--- src/rtl/mem_arb_pkg.sv ---
// Shared types and constants for the instruction/data memory-port arbiter.
package mem_arb_pkg;

    typedef enum logic [1:0] {
        IDLE = 2'd0,
        INST = 2'd1,
        DATA = 2'd2
    } arb_state_t;

    typedef enum logic {
        REQ_INST = 1'b0,
        REQ_DATA = 1'b1
    } requester_t;

    localparam int TIMEOUT_W = 16;

endpackage

--- src/rtl/arb_watchdog.sv ---
// Grant watchdog: counts granted cycles without a memory response and flags
// when the configured limit is reached.
module arb_watchdog
    import mem_arb_pkg::*;
#(
    parameter int TIMEOUT_CYCLES = 255
) (
    input  logic clk,
    input  logic rst_n,
    input  logic clear,
    input  logic enable,
    output logic expired
);

    localparam logic [TIMEOUT_W-1:0] LIMIT = TIMEOUT_W'(TIMEOUT_CYCLES);
    localparam logic [TIMEOUT_W-1:0] ONE   = TIMEOUT_W'(1);

    logic [TIMEOUT_W-1:0] count_r;

    // Wait-cycle counter, cleared whenever no grant is active
    always_ff @(posedge clk or negedge rst_n) begin
        if (!rst_n) begin
            count_r <= '0;
        end else if (clear) begin
            count_r <= '0;
        end else if (enable) begin
            count_r <= count_r + ONE;
        end else begin
            count_r <= count_r;
        end
    end

    assign expired = (count_r == LIMIT);

endmodule

--- src/rtl/mem_arbiter.sv ---
// Shares one memory port between instruction fetch and load/store, with
// alternating tie-break and a watchdog that force-completes stalled grants.
module mem_arbiter
    import mem_arb_pkg::*;
#(
    parameter int TIMEOUT_CYCLES = 255
) (
    input  logic        clk,
    input  logic        rst_n,
    input  logic        inst_read,
    input  logic [31:0] inst_address,
    output logic [31:0] inst_rdata,
    output logic        inst_resp,
    input  logic        data_read,
    input  logic        data_write,
    input  logic [3:0]  data_wmask,
    input  logic [31:0] data_address,
    input  logic [31:0] data_wdata,
    output logic [31:0] data_rdata,
    output logic        data_resp,
    output logic        mem_read,
    output logic        mem_write,
    output logic [3:0]  mem_byte_enable,
    output logic [31:0] mem_address,
    output logic [31:0] mem_wdata,
    input  logic [31:0] mem_rdata,
    input  logic        mem_resp,
    output logic        timeout_err
);

    arb_state_t state_r;
    arb_state_t state_nxt_s;
    requester_t last_served_r;
    requester_t last_served_nxt_s;
    logic       timeout_err_r;
    logic       set_err_s;
    logic       data_req_s;
    logic       expired_s;
    logic       wd_clear_s;
    logic       wd_enable_s;

    assign data_req_s  = data_read | data_write;
    assign wd_clear_s  = (state_r == IDLE);
    assign wd_enable_s = (state_r != IDLE) & ~mem_resp;
    assign timeout_err = timeout_err_r;

    arb_watchdog #(
        .TIMEOUT_CYCLES(TIMEOUT_CYCLES)
    ) u_watchdog (
        .clk    (clk),
        .rst_n  (rst_n),
        .clear  (wd_clear_s),
        .enable (wd_enable_s),
        .expired(expired_s)
    );

    // State, fairness pointer and sticky timeout flag
    always_ff @(posedge clk or negedge rst_n) begin
        if (!rst_n) begin
            state_r       <= IDLE;
            last_served_r <= REQ_INST;
            timeout_err_r <= 1'b0;
        end else begin
            state_r       <= state_nxt_s;
            last_served_r <= last_served_nxt_s;
            timeout_err_r <= timeout_err_r | set_err_s;
        end
    end

    // Next-state, memory-port muxing and response generation
    always_comb begin
        state_nxt_s       = state_r;
        last_served_nxt_s = last_served_r;
        set_err_s         = 1'b0;
        mem_read          = 1'b0;
        mem_write         = 1'b0;
        mem_byte_enable   = 4'b0000;
        mem_address       = 32'h0000_0000;
        mem_wdata         = 32'h0000_0000;
        inst_resp         = 1'b0;
        inst_rdata        = 32'h0000_0000;
        data_resp         = 1'b0;
        data_rdata        = 32'h0000_0000;
        case (state_r)
            IDLE: begin
                if (inst_read && data_req_s) begin
                    state_nxt_s = (last_served_r == REQ_INST) ? DATA : INST;
                end else if (inst_read) begin
                    state_nxt_s = INST;
                end else if (data_req_s) begin
                    state_nxt_s = DATA;
                end else begin
                    state_nxt_s = IDLE;
                end
            end
            INST: begin
                mem_read    = 1'b1;
                mem_address = inst_address;
                // A withdrawn request aborts silently, even if memory answers now
                if (!inst_read) begin
                    state_nxt_s = IDLE;
                end else if (mem_resp) begin
                    inst_resp         = 1'b1;
                    inst_rdata        = mem_rdata;
                    last_served_nxt_s = REQ_INST;
                    state_nxt_s       = IDLE;
                end else if (expired_s) begin
                    inst_resp         = 1'b1;
                    set_err_s         = 1'b1;
                    last_served_nxt_s = REQ_INST;
                    state_nxt_s       = IDLE;
                end else begin
                    state_nxt_s = INST;
                end
            end
            DATA: begin
                mem_read        = data_read & ~data_write;
                mem_write       = data_write;
                mem_byte_enable = data_wmask;
                mem_address     = data_address;
                mem_wdata       = data_wdata;
                if (!data_req_s) begin
                    state_nxt_s = IDLE;
                end else if (mem_resp) begin
                    data_resp         = 1'b1;
                    data_rdata        = mem_rdata;
                    last_served_nxt_s = REQ_DATA;
                    state_nxt_s       = IDLE;
                end else if (expired_s) begin
                    data_resp         = 1'b1;
                    set_err_s         = 1'b1;
                    last_served_nxt_s = REQ_DATA;
                    state_nxt_s       = IDLE;
                end else begin
                    state_nxt_s = DATA;
                end
            end
            default: begin
                state_nxt_s = IDLE;
            end
        endcase
    end

endmodule

--- config.mk ---
export PLATFORM = asap7
export DESIGN_NAME = mem_arbiter
export DESIGN_NICKNAME = d
export VERILOG_FILES = /design/src/rtl/mem_arb_pkg.sv /design/src/rtl/arb_watchdog.sv /design/src/rtl/mem_arbiter.sv
export SDC_FILE = /design/constraint.sdc
export NUM_CORES = 1
export LEC_CHECK = 0
export BUFFER_PORTS_ARGS = -buffer_cell BUFx2_ASAP7_75t_R
export CAP_MARGIN = 15
export CORE_MARGIN = 0.5
export CORE_UTILIZATION = 33
export CORNER = TC
export CTS_BUF_LIST = BUFx16f_ASAP7_75t_R
export CTS_CLUSTER_DIAMETER = 5
export CTS_CLUSTER_SIZE = 14
export DETAILED_ROUTE_END_ITERATION = 8
export HOLD_SLACK_MARGIN = 3.0
export PLACE_DENSITY = 0.81
export SETUP_SLACK_MARGIN = 50.0
export SLEW_MARGIN = 20
export SYNTH_ARGS = -nofsm -noshare
export SYNTH_HDL_FRONTEND = slang
export SYNTH_SLANG_ARGS = --single-unit
--- constraint.sdc ---
# times in ps, capacitances in fF
create_clock -name clk -period 270 [get_ports clk]
set_input_delay 54 -clock clk [delete_from_list [all_inputs] [get_ports clk]]
set_output_delay 54 -clock clk [all_outputs]
set_load 2 [all_outputs]
==> key figures <==
Run status
  • Status: finished with violations
  • Failing checks: setup timing

Setup path
  • Delay-heaviest family, CP: simple AND/OR/NAND/NOR gates
  • Reg2reg end: u_watchdog.count_r[8]
  • Slowest CP cell: DFFASRHQNx1
  • R2r worst-path depth: 5
  • CP Launch Type: flip-flop
  • Crit path from: u_watchdog.count_r[1]
  • Critical Path Sink Type: output pin
  • Worst Path Arrival: 254 ps
  • Largest fanout on the critical path: 3
  • CP endpoint: data_resp
  • CP Data Required Time: 216 ps
  • Critical Path, Cell by Cell: OR5x1 > NOR2x1 > AO21x1 > AND2x2 > BUFx6f
  • Setup CP Type: reg -> out
  • R2R setup slack: -0.6 ps
  • Worst r2r src: u_watchdog.count_r[1]
  • Stages on worst setup path: 5
  • Worst path max stage delay: 65 ps
  • CP Buf/Inv Count: 1

Synth
  • Xor and xnor fraction of the mapped netlist area: 2.075%
  • Main combinational cell family by area after synthesis: simple AND/OR/NAND/NOR gates
  • Yosys warnings: 1
  • Predominant post-synthesis flop cell: DFFASRHQNx1
  • Post-synthesis simple-gate area fraction: a little over two fifths
  • Synth cell types: 25
  • Cell Area, Synth: a little over 30 um^2
  • Ys async rst share: 100.0%
  • Yosys reg bits: 20
  • Post-synthesis compound-gate area fraction: 20.94%
  • Register area share after synthesis: 24.53%
  • Synth Area per Inst: 0.1162 um^2
  • Gate Count Post-Synth: 266
  • Area share of fa/ha/maj cells after synthesis: 0%

Power and ir drop
  • Sw Share: 40.02%
  • P_int: 687.2 uW
  • Clock share of power: 10.0%
  • Peak VDD IR: 6.614 mV
  • PwrDens: 15180 nW/um^2
  • Pleak: between 0.09 and 0.1 uW
  • Seq pwr share: 7.1%
  • Combinational Power Share: ~83%
  • Switching power of the nets: about 460 uW

STA
  • Worst slew pin tran: 119.5 ps
  • Clock skew: 2.394 ps
  • Tmin final: 308.0 ps
  • Slew Limit Fails: 0
  • Worst hold slack: between 20 and 30 ps
  • Final Hold Fails: 0
  • Slew margin rel.: 62.65%
  • Achievable frequency: between 3000 and 4000 MHz
  • RSZ-0062 raised after global routing: true
  • # setup viols final: 137
  • Period utilization: 114.1%
  • Setup ws final: -38.03 ps
  • Setup TNS: -2858 ps

Clock tree
  • Htree depth: 1
  • # hold bufs at CTS: 0
  • CTS Sinks: 20
  • Insertion delay to the later sink of the worst-skew pair: 37 ps
  • Total CTS buffers: 3
  • CTS max path bufs: 2
  • Clock-pin transition on the worst setup and hold timing paths: 11 ps
  • Root buf cell: BUFx16f
  • CTS tree: done

GRT
  • Largest net degree at the start of global routing: 74
  • Vias in the first global route: between 4000 and 5000
  • Grt ovf: 0
  • Total GRT Usage: 14.42%
  • First-pass GRT wire length: slightly above 2 mm

Hold path
  • Hold Path Class: in -> async

Cells and area
  • Fraction of layout cells with a size suffix above 1: 78.88%
  • NumNets Final: 726
  • Diode count: 0
  • Final core occ: 83.08%
  • Synth-to-Final Area Change: 144.1%

Die
  • Die Ht: 10.68 um
  • Initial Util: 34.03%
  • Top Ports: 275
  • Die area: 114.0 um^2
  • Core area: 90.83 um^2
  • # rows: 35
  • Die width: around 11 um

Place
  • I/O Buffers: 274
  • Hpwl dp: 1.111 mm
  • Routability Congestion: 0.5560

Run
  • Max-cap violations: 0

Route
  • DRT iter0 DRCs: about 120
  • Number of vias per cell: 7.209
  • WL per Instance: 2.711 um
  • Post-DRT Antenna Nets: 0
  • Routed WL: 1.781 mm
  • Drt first pass iters: 2
  • Residual DRC count: 0
  • Via count: 4736
==> cell families (layout without fill, tap and decap cells) <==
kind of cell              Yosys count  after routing
and+or+nand+nor                   151            155
DFF                                20             20
other                               1             20
xor gates and xnor gates            4              4
AOI/OAI and AO/OA                  52             52
buffers and inverters              38            336
==> worst register-to-register path: cells and delay by family, from the launching register on <==
kind	cells	stage delay (ps)
xor gates and xnor gates	1	36
and+or+nand+nor	3	122
buffers and inverters	1	28
DFF	1	65
==> cell usage in the layout (no fill, tap or decap), types with 2 or more instances in the layout <==
| master | instances |
|---|---|
| DFFASRHQNx1 | 20 |
| BUFx16f | 3 |
| AND2x4 | 5 |
| AND3x4 | 70 |
| BUFx2 | 145 |
| AOI21x1 | 2 |
| INVx2 | 2 |
| BUFx6f | 91 |
| OR3x1 | 4 |
| OA211x2 | 2 |
| OR2x2 | 3 |
| OAI21x1 | 10 |
| XOR2x2 | 4 |
| OR4x1 | 2 |
| BUFx4f | 3 |
| OR3x2 | 2 |
| OR5x1 | 4 |
| INVx1 | 3 |
| BUFx3 | 78 |
| AND2x2 | 8 |
| AO21x1 | 3 |
| BUFx12f | 8 |
| AO22x2 | 32 |
| AND3x1 | 41 |
| NAND2x1 | 7 |
| AND4x1 | 4 |
| TIEHIx1 | 20 |
| AO32x1 | 2 |
==> power groups by stage <==
stage / Combinational [uW] / Clock [uW] / Sequential (uW)
floorplan: 465 / 0 / 85.3
global placement: 626 / 0 / 81.0
detailed placement: 634 / 0 / 81.2
CTS: 748 / 114 / 80.5
global route: 970 / 117 / 81.5
finish: 950 / 115 / 81.2
==> sequential cells by signal, indices dropped and copies added (netlist names) <==
| name | flops |
|---|---|
| last_served_r | 1 |
| state_r | 2 |
| timeout_err | 1 |
| u_watchdog.count_r | 16 |
==> layer usage <==
layer	wire length (um)	global-route usage (%)	up-vias
M1	-	-	1620
M2	484	29.97	2402
M4	254	4.843	197
M7	0	0	-
M5	145	6.250	0
M6	0	0	0
M3	896	29.19	517
==> worst min path at each step <==
stage	startpoint	to	slack (ps)	cells after the start
floorplan	rst_n	last_served_r	33	0
global placement	timeout_err	timeout_err	55	1
detailed placement	timeout_err	timeout_err	57	1
CTS	rst_n	u_watchdog.count_r[3]	30	1
global route	rst_n	u_watchdog.count_r[1]	29	1
finish	rst_n	u_watchdog.count_r[3]	27	1
==> synthesized netlist by cell type (3+ instances only) <==
library cell  count  area share (%)
AND4x1            4             1.3
AO22x1           32              14
XOR2x2            4             2.1
OAI21x1          10             3.8
NAND2x1           8             2.3
AND3x1          111              31
DFFASRHQNx1      20              25
OR3x1             6             1.7
OR2x2             3            0.85
INVx1             5            0.71
OR5x1             4             1.5
BUFx2            31             7.3
AO21x1            3            0.85
AND2x2           10             2.8
==> repair_timing <==
action,4_1_cts,5_1_grt
pin swaps,9,37
cloned,5,8
setup buffers,7,8
gates resized for setup,154,189
setup endpoints to repair,150,156
==> cell type report <==
| class | instances | area [um^2] |
|---|---|---|
| repair buffers | 327 | 33.67 |
| multi-input cells | 211 | 30.02 |
| fillers | 318 | 15.37 |
| flip-flops and latches | 20 | 7.582 |
| well taps | 70 | 2.041 |
| clock buffers | 3 | 0.9623 |
| tie cells | 20 | 0.8748 |
| inverters | 5 | 0.2479 |
| clock inverters | 1 | 0.07290 |
==> stage by stage <==
stage               cell area, um^2  setup WS [ps]  instances  power (uW)
global route                  75.47         -40.97        657        1169
floorplan                     41.47          2.224        285       550.3
CTS                           68.63         -26.76        641       942.6
finish                        75.47         -38.03        657        1146
detailed placement            62.53         -3.661        625       714.7
global placement              62.53         0.7400        625       707.5
(Power assumes the default switching activity.)
